===== src/rtl/fp_pkg.sv =====
// Shared definitions for the sign-magnitude multiplier chain: widths,
// sign-magnitude <-> two's-complement helpers and the accumulator state type.
package fp_pkg;

    localparam int N1    = 24;
    localparam int N2    = 16;
    localparam int N_RES = 32;

    typedef enum logic {
        ACCUM = 1'b0,
        HOLD  = 1'b1
    } acc_state_e;

    // Negative zero maps to 0 because -0 == 0 in two's complement.
    function automatic logic signed [N_RES-1:0] sm2tc_res(input logic [N_RES-1:0] sm);
        logic signed [N_RES-1:0] mag;
        mag = signed'({1'b0, sm[N_RES-2:0]});
        return sm[N_RES-1] ? -mag : mag;
    endfunction

    // The most negative value has no sign-magnitude twin; it clamps to full scale.
    function automatic logic [N_RES-1:0] tc2sm_res(input logic signed [N_RES-1:0] tc);
        logic [N_RES-1:0] mag;
        mag = tc[N_RES-1] ? unsigned'(-tc) : unsigned'(tc);
        if (mag[N_RES-1]) begin
            mag = {1'b0, {(N_RES-1){1'b1}}};
        end
        return {tc[N_RES-1] && (mag != '0), mag[N_RES-2:0]};
    endfunction

endpackage


===== src/rtl/sm_to_tc.sv =====
// Combinational sign-magnitude to two's-complement converter, sign-extended
// to N_TC bits; negative zero converts to 0.
module sm_to_tc #(
    parameter int N_IN = 32,
    parameter int N_TC = 40
) (
    input  logic [N_IN-1:0]        sm_i,
    output logic signed [N_TC-1:0] tc_o
);

    logic signed [N_TC-1:0] mag;

    assign mag  = signed'(N_TC'(sm_i[N_IN-2:0]));
    assign tc_o = sm_i[N_IN-1] ? -mag : mag;

endmodule


===== src/rtl/fp_accum.sv =====
// Frame accumulator for sign-magnitude products: sums FRAME_LEN products, scales,
// saturates and returns the result in sign-magnitude. Define FP_ACCUM_ROUND_EN for round-half-up scaling.
module fp_accum
    import fp_pkg::*;
#(
    parameter int N_IN      = 32,
    parameter int FRAME_LEN = 16,
    parameter int N_ACC     = 40,
    parameter int OUT_SHIFT = 4,
    parameter int N_OUT     = 32
) (
    input  logic                         clk,
    input  logic                         rst,
    input  logic                         in_valid,
    output logic                         in_ready,
    input  logic [N_IN-1:0]              in_data,
    output logic                         out_valid,
    input  logic                         out_ready,
    output logic [N_OUT-1:0]             out_data,
    output logic                         out_sat,
    output logic [$clog2(FRAME_LEN)-1:0] frame_cnt
);

    localparam int CNT_W = $clog2(FRAME_LEN);
    localparam logic [N_ACC:0] MAXM = (N_ACC+1)'((64'd1 << (N_OUT-1)) - 64'd1);
`ifdef FP_ACCUM_ROUND_EN
    localparam logic [N_ACC:0] RND =
        (OUT_SHIFT > 0) ? ((N_ACC+1)'(1) << ((OUT_SHIFT > 0) ? OUT_SHIFT-1 : 0)) : '0;
`endif

    if (FRAME_LEN < 2) begin : g_chk_len
        $error("fp_accum: FRAME_LEN must be at least 2");
    end
    if (N_ACC < N_IN + CNT_W + 1) begin : g_chk_acc
        $error("fp_accum: N_ACC too narrow for a full frame");
    end

    // Returns {sat, sign-magnitude result}; scaling works on the magnitude so it is symmetric about zero.
    function automatic logic [N_OUT:0] scale_sat(input logic signed [N_ACC-1:0] s);
        logic [N_ACC:0]   mag;
        logic [N_ACC:0]   m;
        logic [N_OUT-2:0] mres;
        logic             sat;
        mag = s[N_ACC-1] ? (N_ACC+1)'(unsigned'(-s)) : (N_ACC+1)'(unsigned'(s));
`ifdef FP_ACCUM_ROUND_EN
        mag = mag + RND;
`endif
        m    = mag >> OUT_SHIFT;
        sat  = (m > MAXM);
        mres = sat ? '1 : m[N_OUT-2:0];
        return {sat, s[N_ACC-1] && (mres != '0), mres};
    endfunction

    acc_state_e              state_q, state_d;
    logic signed [N_ACC-1:0] acc_q, acc_d;
    logic [CNT_W-1:0]        cnt_q, cnt_d;
    logic                    ov_q, ov_d;
    logic [N_OUT-1:0]        od_q, od_d;
    logic                    os_q, os_d;

    logic signed [N_ACC-1:0] tc;
    logic signed [N_ACC-1:0] sum;
    logic [N_OUT:0]          res;
    logic                    accept;

    sm_to_tc #(
        .N_IN (N_IN),
        .N_TC (N_ACC)
    ) u_sm_to_tc (
        .sm_i (in_data),
        .tc_o (tc)
    );

    assign in_ready  = (state_q == ACCUM);
    assign accept    = in_valid && in_ready;
    assign sum       = acc_q + tc;
    assign res       = scale_sat(sum);
    assign out_valid = ov_q;
    assign out_data  = od_q;
    assign out_sat   = os_q;
    assign frame_cnt = cnt_q;

    always_comb begin
        state_d = state_q;
        acc_d   = acc_q;
        cnt_d   = cnt_q;
        ov_d    = ov_q;
        od_d    = od_q;
        os_d    = os_q;
        case (state_q)
            ACCUM: begin
                if (accept) begin
                    if (cnt_q == CNT_W'(FRAME_LEN-1)) begin
                        os_d    = res[N_OUT];
                        od_d    = res[N_OUT-1:0];
                        ov_d    = 1'b1;
                        acc_d   = '0;
                        cnt_d   = '0;
                        state_d = HOLD;
                    end else begin
                        acc_d = sum;
                        cnt_d = cnt_q + CNT_W'(1);
                    end
                end
            end
            HOLD: begin
                if (ov_q && out_ready) begin
                    ov_d    = 1'b0;
                    state_d = ACCUM;
                end
            end
            default: state_d = ACCUM;
        endcase
    end

    always_ff @(posedge clk or posedge rst) begin
        if (rst) begin
            state_q <= ACCUM;
            acc_q   <= '0;
            cnt_q   <= '0;
            ov_q    <= 1'b0;
            od_q    <= '0;
            os_q    <= 1'b0;
        end else begin
            state_q <= state_d;
            acc_q   <= acc_d;
            cnt_q   <= cnt_d;
            ov_q    <= ov_d;
            od_q    <= od_d;
            os_q    <= os_d;
        end
    end

endmodule


===== config.mk =====
export PLATFORM = ihp-sg13g2
export DESIGN_NAME = fp_accum
export DESIGN_NICKNAME = d
export VERILOG_FILES = /design/src/rtl/fp_pkg.sv /design/src/rtl/sm_to_tc.sv /design/src/rtl/fp_accum.sv
export SDC_FILE = /design/constraint.sdc
export NUM_CORES = 1
export LEC_CHECK = 0
export BUFFER_PORTS_ARGS = -buffer_cell sg13g2_buf_4
export CORE_AREA = 35 35 241 244
export CTS_CLUSTER_SIZE = 4
export DETAILED_ROUTE_END_ITERATION = 16
export DIE_AREA = 0 0 276 279
export SKIP_LAST_GASP = 1
export SLEW_MARGIN = 20
export SYNTH_ARGS = -nofsm -noshare
export SYNTH_HDL_FRONTEND = slang
export SYNTH_SLANG_ARGS = --single-unit

===== constraint.sdc =====
create_clock -name clk -period 4.8 [get_ports clk]
set_input_delay 0.24 -clock clk [delete_from_list [all_inputs] [get_ports clk]]
set_output_delay 0.24 -clock clk [all_outputs]
set_load 0.05 [all_outputs]

==> flow_metrics.env, run 1 <==
export IMPL_hpwl_um=32800
export IMPL_synth_fp_nets=1428
export IMPL_synthSimpleGateAreaFrac_pct=33.5
export IMPL_max_slew_margin_rel_pct=78.1
export IMPL_p_total_mw=1.89
export IMPL_area_growth_pct=9.74
export IMPL_gp_congestion=0.526
export IMPL_avgRoutedWirePerCell_um=26.9
export IMPL_grtUsageTotal_pct=6.72
export IMPL_die_w_um=276
export IMPL_ios=75
export IMPL_hold_slack_ps=180
export IMPL_dieArea_um2=77000
export IMPL_drt_initial_drc_count=593
export IMPL_synth_comb_area_leader="simple AND/OR/NAND/NOR gates"
export IMPL_cts_resized_gates=0
export IMPL_cts_buffer_depth=2
export IMPL_cp_arrival_ps=4410
export IMPL_hold_viol=0
export IMPL_diodes=0
export IMPL_cts_made_buffers=17
export IMPL_antenna_found_initial=0
export IMPL_yosysTopAreaCell="dfrbpq_1"
export IMPL_synth_xor_area_share_pct=11.6
export IMPL_viasPerCell=6.65
export IMPL_core_area_um2=42000
export IMPL_cts_tree="done"
export IMPL_clock_sinks=79
export IMPL_port_buffers=74
export IMPL_crit_type="input port to register"
export IMPL_taps=0
export IMPL_fillers=2680
export IMPL_postSynthAreaPerCell_um2=12.1
export IMPL_slew_viol_final=0
export IMPL_synth_top_area_share_pct=23.1
export IMPL_postCtsSetupBuffers=0
export IMPL_yosysMostFrequentCell="o21ai_1"
export IMPL_grt_pass1_wl_um=62800
export IMPL_synth_cells=1392
export IMPL_dr_pass1_iters=5
export IMPL_rsz0062_at_grt="false"
export IMPL_finalSetupTns_ps=0
export IMPL_max_freq_mhz=236
export IMPL_drive_gt1_share_pct=7.49
export IMPL_num_vias=9853
export IMPL_start_util_pct=39.9
export IMPL_seq_area_frac_synth_pct=23.1
export IMPL_ir_worst_vdd_uv=17400
export IMPL_grt_max_degree=17
export IMPL_hold_class="input port to register"
export IMPL_routed_wl_um=39800
export IMPL_synth_compound_area_share_pct=20.1
export IMPL_ys_seq_elements=79
export IMPL_yosys_warnings=1
export IMPL_ant_nets=0
export IMPL_yosys_top_cells_area="dfrbpq_1 (23%), xnor2_1 (8.2%), o21ai_1 (6.6%)"
export IMPL_grt_overflow=0
export IMPL_ff2ff_setup_slack_ps=910
export IMPL_setup_worst_path_start_class="input port"
export IMPL_fin_nets=1518
export IMPL_synth_distinct_cells=35
export IMPL_tightest_slew_ps=549
export IMPL_status="finished with violations"
export IMPL_critical_path_max_fanout=7
export IMPL_drv_fanout=1
export IMPL_cts_hold_fix_buffers=0
export IMPL_finalSetupViolations=0
export IMPL_required_ps=4970
export IMPL_drv_cap=0
export IMPL_clock_latency_ps=300
export IMPL_power_leakage_nw=1560
export IMPL_muxShareOfSynthArea_pct=2.07
export IMPL_violations="max-fanout violations"
export IMPL_synth_common_cells="o21ai_1 (123), nor2_1 (117), nand2_1 (116)"
export IMPL_cts_root_buf="buf_8"
export IMPL_rows=54
export IMPL_cp_end_kind="register"
export IMPL_power_density_nw_per_um2=102
export IMPL_fin_skew_ps=3.34
export IMPL_die_height_um=279
export IMPL_synth_main_ff_cell="dfrbpq_1"
export IMPL_finalCritPeriodShare_pct=88.4
export IMPL_synth_area_um2=16800
export IMPL_grt_pass1_vias=9718
export IMPL_clk_pin_slew_ps=30
export IMPL_htree_levels=4
export IMPL_fin_crit_ps=4240
export IMPL_drc=0
[final timing paths]
path	from	end	cells after the start
min reg2reg	acc_q[25]	acc_q[25]	2
max in group asynchronous	rst	acc_q[18]	6
max reg2reg	acc_q[1]	out_data[31]	18
max	in_data[1]	out_data[31]	20
min in group asynchronous	rst	out_data[8]	2
min	out_ready	state_q	3
[worst max-delay path: stages]
cell and delay, ps:
buf_4 70, or4_1 340, nor4_2 480, nand3_1 350
a221oi_1 310, nand2b_1 190, nand4_1 270, a221oi_1 200
a21o_1 130, a221oi_1 50, a22oi_1 220, xnor2_1 340
buf_1 230, buf_1 160, nand2_1 120, mux2_1 160
nor4_1 150, nand3b_1 130, nor4_1 170, a21oi_1 90
[layout make-up]
class	instances	area (um2)	area share, %
Multi-Input combinational cell	1090	11300	61.3
Sequential cell	79	3870	21.0
Timing Repair Buffer	198	1980	10.7
Clock buffer	17	749	4.07
Inverter	96	523	2.84
Clock inverter	1	5.44	0.0296
[metrics by stage]
stage | cell area [um2] | utilization [%] | std cells | setup slack [ps]
floorplan | 16800 | - | 1392 | 1310
detailed placement | 17700 | 42.0 | 1463 | 263
finish | 18400 | 43.8 | 1481 | 557
global route | 18400 | 43.8 | 1481 | 72.8
global placement | 17700 | 42.0 | 1463 | 297
CTS | 18400 | 43.8 | 1481 | 542
[cells in the final DEF (no fill, tap or decap), drive strengths merged]
cell	instances
or3	15
and3	20
nand3	53
buf	215
or2	18
inv	97
o21ai	123
nand2	116
nor2	117
or4	9
and4	13
nand2b	37
nor3	53
and2	29
xnor2	95
nand3b	14
a21oi	88
xor2	39
dfrbpq	79
a21o	30
a221oi	29
nor2b	45
nand4	43
mux2	19
nor4	25
a22oi	60
[layer usage]
metal	part of all wire [%]	GRT usage [%]	routed length (um)
Metal5	0.020	0	8
Metal4	5.2	0.361	2090
Metal3	45	11.0	18000
Metal2	50	16.1	19700
[state kept, by name, summed over array words and instances (netlist names)]
signal,cells
acc_q,40
state_q,1
out_sat,1
out_data,32
frame_cnt,4
out_valid,1
[power by group]
group / internal [mW] / switching, mW / total [mW]
sequential: 0.848 / 0.000489 / 0.849
clock: 0.499 / 0.219 / 0.719
combinational: 0.123 / 0.194 / 0.318
total: 1.47 / 0.414 / 1.89
[kinds of logic after synthesis]
kind of cell,after synthesis
buf+inv,223
compound gates,330
simple gates,607
xor+xnor,134
mux,19
flops,79
Note: power is estimated with default switching activity, not from simulation.
==> run 2: changes to the inputs <==
--- a/config.mk
+++ b/config.mk
@@ -5,11 +5,12 @@
 export SDC_FILE = /design/constraint.sdc
 export NUM_CORES = 1
 export LEC_CHECK = 0
+export ABC_AREA = 1
 export BUFFER_PORTS_ARGS = -buffer_cell sg13g2_buf_4
-export CORE_AREA = 35 35 241 244
+export CORE_AREA = 35 35 207 210
 export CTS_CLUSTER_SIZE = 4
 export DETAILED_ROUTE_END_ITERATION = 16
-export DIE_AREA = 0 0 276 279
+export DIE_AREA = 0 0 242 245
 export SKIP_LAST_GASP = 1
 export SLEW_MARGIN = 20
 export SYNTH_ARGS = -nofsm -noshare
==> constraint.sdc (replaced) <==
create_clock -name clk -period 4.8 [get_ports clk]
set_input_delay 0.48 -clock clk [delete_from_list [all_inputs] [get_ports clk]]
set_output_delay 0.48 -clock clk [all_outputs]
set_load 0.05 [all_outputs]
==> flow_metrics.env, run 2 <==
export IMPL_r2r_start="acc_q[1]"
export IMPL_synth_top_area_share_pct=33.3
export IMPL_drv_cap=0
export IMPL_final_cell_mix="nand2_1 (259), inv_1 (159), nor2_1 (80)"
export IMPL_regToRegEndpoint="out_data[8]"
export IMPL_hpwl_um=20300
export IMPL_largest_register="acc_q"
export IMPL_violations="max-fanout violations"
export IMPL_taps=0
export IMPL_yosysMostFrequentCell="nand2_1"
export IMPL_yosys_top_cells_area="dfrbpq_1 (33%), nand2_1 (16%), inv_1 (7.4%)"
export IMPL_yosysTopAreaCell="dfrbpq_1"
export IMPL_cp_slowest_cell="nand4_1"
export IMPL_cts_root_buf="buf_8"
export IMPL_seq_area_frac_synth_pct=33.3
export IMPL_max_stage_delay_ps=200
export IMPL_ios=75
export IMPL_grt_pass1_vias=6167
export IMPL_synth_fp_nets=1008
export IMPL_avgRoutedWirePerCell_um=21.8
export IMPL_cp_end_kind="register"
export IMPL_final_common_cell="nand2_1"
export IMPL_grt_max_degree=17
export IMPL_clk_pin_slew_ps=30
export IMPL_htree_levels=4
export IMPL_hold_viol=0
export IMPL_setup_worst_path_start_class="input port"
export IMPL_diodes=0
export IMPL_drt_initial_drc_count=214
export IMPL_tightest_slew_ps=539
export IMPL_dr_pass1_iters=4
export IMPL_synth_main_ff_cell="dfrbpq_1"
export IMPL_rows=45
export IMPL_die_height_um=245
export IMPL_die_w_um=242
export IMPL_p_total_mw=1.84
export IMPL_yosys_warnings=1
export IMPL_clock_latency_ps=300
export IMPL_ys_seq_elements=79
export IMPL_ff2ff_path_depth=40
export IMPL_grt_pass1_wl_um=37500
export IMPL_status="finished with violations"
export IMPL_gp_congestion=0.528
export IMPL_cts_buffer_depth=2
export IMPL_slew_viol_final=0
export IMPL_cp_arrival_ps=4520
export IMPL_max_freq_mhz=231
export IMPL_crit_top_cell="nand2_2"
export IMPL_clock_sinks=79
export IMPL_viasPerCell=5.51
export IMPL_cts_hold_fix_buffers=0
export IMPL_required_ps=4980
export IMPL_postSynthAreaPerCell_um2=12.0
export IMPL_fin_ws_ps=464
export IMPL_ff2ff_setup_slack_ps=680
export IMPL_cts_made_buffers=17
export IMPL_num_vias=6077
export IMPL_dieArea_um2=59300
export IMPL_hold_slack_ps=291
export IMPL_ant_nets=0
export IMPL_fillers=1850
export IMPL_fin_crit_ps=4340
export IMPL_core_area_um2=29200
export IMPL_largest_register_ffs=40
export IMPL_hold_class="register to register"
export IMPL_cts_tree="done"
export IMPL_drive_gt1_share_pct=12.5
export IMPL_crit_type="input port to register"
export IMPL_finalCritPeriodShare_pct=90.3
export IMPL_hold_depth=2
export IMPL_dp_worst_setup_slack_ps=-94.2
export IMPL_finalSetupViolations=0
export IMPL_synth_common_cells="nand2_1 (259), inv_1 (158), nor2_1 (80)"
export IMPL_power_leakage_nw=1040
export IMPL_hold_start="acc_q[11]"
export IMPL_drc=0
export IMPL_fin_nets=1140
export IMPL_synth_area_um2=11600
export IMPL_critical_path_max_fanout=8
export IMPL_synth_cells=972
export IMPL_port_buffers=74
export IMPL_routed_wl_um=24100
export IMPL_antenna_found_initial=0
export IMPL_area_growth_pct=16.7
export IMPL_start_util_pct=39.7
export IMPL_holdPathEnd="acc_q[11]"
export IMPL_grtUsageTotal_pct=5.35
export IMPL_max_slew_margin_rel_pct=78.5
export IMPL_synth_distinct_cells=29
export IMPL_drv_fanout=1
export IMPL_ir_worst_vdd_uv=7040
export IMPL_grt_overflow=0
export IMPL_power_density_nw_per_um2=136
export IMPL_fin_skew_ps=4.60
## run 2: cell types whose count changed after synthesis, moves of 29 or more
cell	previous run	this run
nand2_1	116	259
buf_1	96	12
a21oi_1	87	17
inv_1	96	158
o21ai_1	123	64
nor3_1	49	9
xnor2_1	95	57
nand4_1	43	6
nor2_1	117	80
nor2b_1	45	11
a22oi_1	60	30
a221oi_1	29	0
## run 2: critical path, delay by kind of cell
family | cells | cell delay, ps
buffers and inverters | 5 | 570
XOR/XNOR | 2 | 330
AND/OR/NAND/NOR | 33 | 3160
## run 2: routing by layer
metal | up-vias | track usage [%] | wire, um
Metal5 | - | 0 | 0
Metal3 | 67 | 10.1 | 12500
Metal2 | 2668 | 11.3 | 11300
Metal4 | 0 | 0 | 314
Metal1 | 3342 | - | -
## run 2: final cells by class
type	instances	area, um2	area share, %
multi-input combinational	703	6440	47.5
clock inverter	1	5.44	0.0402
sequential	79	3870	28.6
clock buffer	17	749	5.53
timing repair buffer	141	1590	11.7
inverter	162	904	6.67
## run 2: metrics by stage
stage / util (%) / TNS, ps / cell area [um2] / instances
after floorplan: - / 0 / 11600 / 972
after global placement: 43.5 / -643 / 12700 / 1076
after detailed placement: 43.5 / -1030 / 12700 / 1076
after CTS: 46.0 / 0 / 13500 / 1094
after global routing: 46.4 / -1.64 / 13600 / 1103
final: 46.4 / 0 / 13600 / 1103
## run 2: kinds of logic (layout without fill, tap and decap cells)
logic type      after synthesis  after routing  share of synthesized area [%]
simple gates                505            505                           35.4
buf+inv                     190            321                           11.3
compound gates              115            115                           9.57
xor+xnor                     83             83                           10.4
flops                        79             79                           33.3
## run 2: what timing repair did
item	CTS	global route
gates resized for setup	0	3
endpoints found under the setup margin	0	33
setup buffers	0	9
## run 2: how the worst max path moves through the flow
stage	cells past startpoint	end	startpoint	slack (ps)
after floorplan	38	out_data[31]	in_data[1]	870
after global placement	40	out_data[8]	in_data[31]	-80
after detailed placement	40	out_data[8]	in_data[31]	-90
after CTS	40	out_data[8]	in_data[31]	220
after global routing	41	out_data[31]	in_data[0]	-2
final	40	out_data[31]	in_data[1]	460
## run 2: where the power goes
| group | switching, mW | internal [mW] |
|---|---|---|
| logic | 0.189 | 0.114 |
| registers | 0 | 0.826 |
| clock network | 0.213 | 0.499 |
| total | 0.401 | 1.44 |
==> run 3: changes to the inputs <==
--- a/config.mk
+++ b/config.mk
@@ -7,10 +7,11 @@
 export LEC_CHECK = 0
 export ABC_AREA = 1
 export BUFFER_PORTS_ARGS = -buffer_cell sg13g2_buf_4
-export CORE_AREA = 35 35 207 210
+export CORE_AREA = 35 35 174 177
 export CTS_CLUSTER_SIZE = 4
 export DETAILED_ROUTE_END_ITERATION = 16
-export DIE_AREA = 0 0 242 245
+export DIE_AREA = 0 0 209 212
+export PLACE_DENSITY = 0.83
 export SKIP_LAST_GASP = 1
 export SLEW_MARGIN = 20
 export SYNTH_ARGS = -nofsm -noshare
==> flow_metrics.env, run 3 (same netlist as run 2, synthesis figures left out) <==
export IMPL_cp_slowest_cell="nand4_1"
export IMPL_routed_wl_um=25400
export IMPL_drt_initial_drc_count=379
export IMPL_cts_buffer_depth=2
export IMPL_hold_viol=0
export IMPL_violations="max-fanout violations"
export IMPL_die_w_um=209
export IMPL_ff2ff_setup_slack_ps=680
export IMPL_viasPerCell=5.82
export IMPL_rows=36
export IMPL_required_ps=4970
export IMPL_pwr_share_seq_pct=44.7
export IMPL_dieArea_um2=44300
export IMPL_power_density_nw_per_um2=136
export IMPL_largest_register="acc_q"
export IMPL_cp_arrival_ps=4610
export IMPL_die_height_um=212
export IMPL_grt_max_degree=17
export IMPL_diodes=0
export IMPL_grt_pass1_wl_um=39300
export IMPL_area_growth_pct=17.3
export IMPL_avgRoutedWirePerCell_um=22.9
export IMPL_max_freq_mhz=226
export IMPL_clock_latency_ps=290
export IMPL_core_area_um2=18900
export IMPL_crit_type="input port to register"
export IMPL_slew_viol_final=0
export IMPL_p_total_mw=1.85
export IMPL_p_int_mw=1.44
export IMPL_dp_worst_setup_slack_ps=-39.3
export IMPL_grtUsageTotal_pct=7.44
export IMPL_gp_congestion=0.528
export IMPL_cp_end_kind="register"
export IMPL_fillers=965
export IMPL_ios=75
export IMPL_drv_cap=0
export IMPL_status="finished with violations"
export IMPL_power_leakage_nw=404
export IMPL_ir_worst_vdd_uv=4660
export IMPL_p_switching_mw=0.410
export IMPL_finalCritPeriodShare_pct=92.3
export IMPL_crit_top_cell="nand2_1"
export IMPL_p_clk_share_pct=38.7
export IMPL_max_stage_delay_ps=200
export IMPL_drc=0
export IMPL_critical_path_max_fanout=8
export IMPL_final_cell_mix="nand2_1 (259), inv_1 (159), nor2_1 (80)"
export IMPL_ant_nets=0
export IMPL_fin_crit_ps=4430
export IMPL_finalSetupViolations=0
export IMPL_cts_made_buffers=17
export IMPL_port_buffers=74
export IMPL_setup_worst_path_start_class="input port"
export IMPL_clock_sinks=79
export IMPL_taps=0
export IMPL_final_common_cell="nand2_1"
export IMPL_clk_pin_slew_ps=30
export IMPL_num_vias=6462
export IMPL_htree_levels=4
export IMPL_grt_pass1_vias=6324
export IMPL_hpwl_um=20500
export IMPL_fin_skew_ps=3.84
export IMPL_switching_share_pct=22.2
export IMPL_dr_pass1_iters=4
export IMPL_max_slew_margin_rel_pct=83.4
export IMPL_comb_power_share_pct=16.6
export IMPL_cts_root_buf="buf_8"
export IMPL_cts_tree="done"
export IMPL_antenna_found_initial=0
export IMPL_start_util_pct=61.5
export IMPL_drive_gt1_share_pct=12.6
export IMPL_largest_register_ffs=40
export IMPL_drv_fanout=1
export IMPL_fin_nets=1147
export IMPL_cts_hold_fix_buffers=0
export IMPL_hold_class="register to register"
export IMPL_tightest_slew_ps=417
export IMPL_grt_overflow=0
export IMPL_fin_ws_ps=367
run 3: per-layer routing:
metal,up-vias,wire (um),track usage [%]
Metal2,2892,13300,18.5
Metal1,3362,-,-
Metal4,0,1200,0.185
Metal5,-,0,0
Metal3,208,10900,11.8
run 3: through the flow:
stage / std cells / hold slack [ps] / setup TNS [ps] / utilization, % / area [um2]
after floorplan: 972 / 268 / 0 / - / 11600
after global placement: 1078 / 278 / 0 / 67.6 / 12800
after detailed placement: 1078 / 286 / -198 / 67.6 / 12800
after CTS: 1096 / 295 / 0 / 71.6 / 13500
after global routing: 1110 / 309 / -209 / 72.2 / 13600
final: 1110 / 293 / 0 / 72.2 / 13600
run 3: final cells by class:
class,instances,area (um2),area share (%)
sequential,79,3870,28.4
inverter,162,904,6.63
clock inverter,1,5.44,0.0399
clock buffer,17,749,5.50
timing repair buffer,148,1660,12.2
multi-input combinational,703,6440,47.2
run 3: timing repair:
action,4_1_cts,5_1_grt
gates resized for setup,0,3
endpoints found under the setup margin,0,32
setup buffers,0,14
run 3: power groups by stage:
stage | clock (mW) | sequential (mW) | combinational (mW)
after global routing | 0.746 | 0.826 | 0.340
final | 0.715 | 0.826 | 0.307
after global placement | 0 | 0.833 | 0.293
after detailed placement | 0 | 0.833 | 0.298
after CTS | 0.720 | 0.826 | 0.302
after floorplan | 0 | 0.835 | 0.223
run 3: final timing paths:
kind,from,endpoint,cells past startpoint
max in group asynchronous,rst,acc_q[8],5
hold reg to reg,acc_q[23],acc_q[23],2
min in group asynchronous,rst,acc_q[18],2
setup / recovery,in_data[1],out_data[31],44
hold / removal,acc_q[23],acc_q[23],2
setup reg to reg,acc_q[1],out_data[9],41
run 3: critical path, delay by kind of cell:
family / cells / cell delay, ps
buf+inv: 6 / 640
simple gates: 38 / 3470
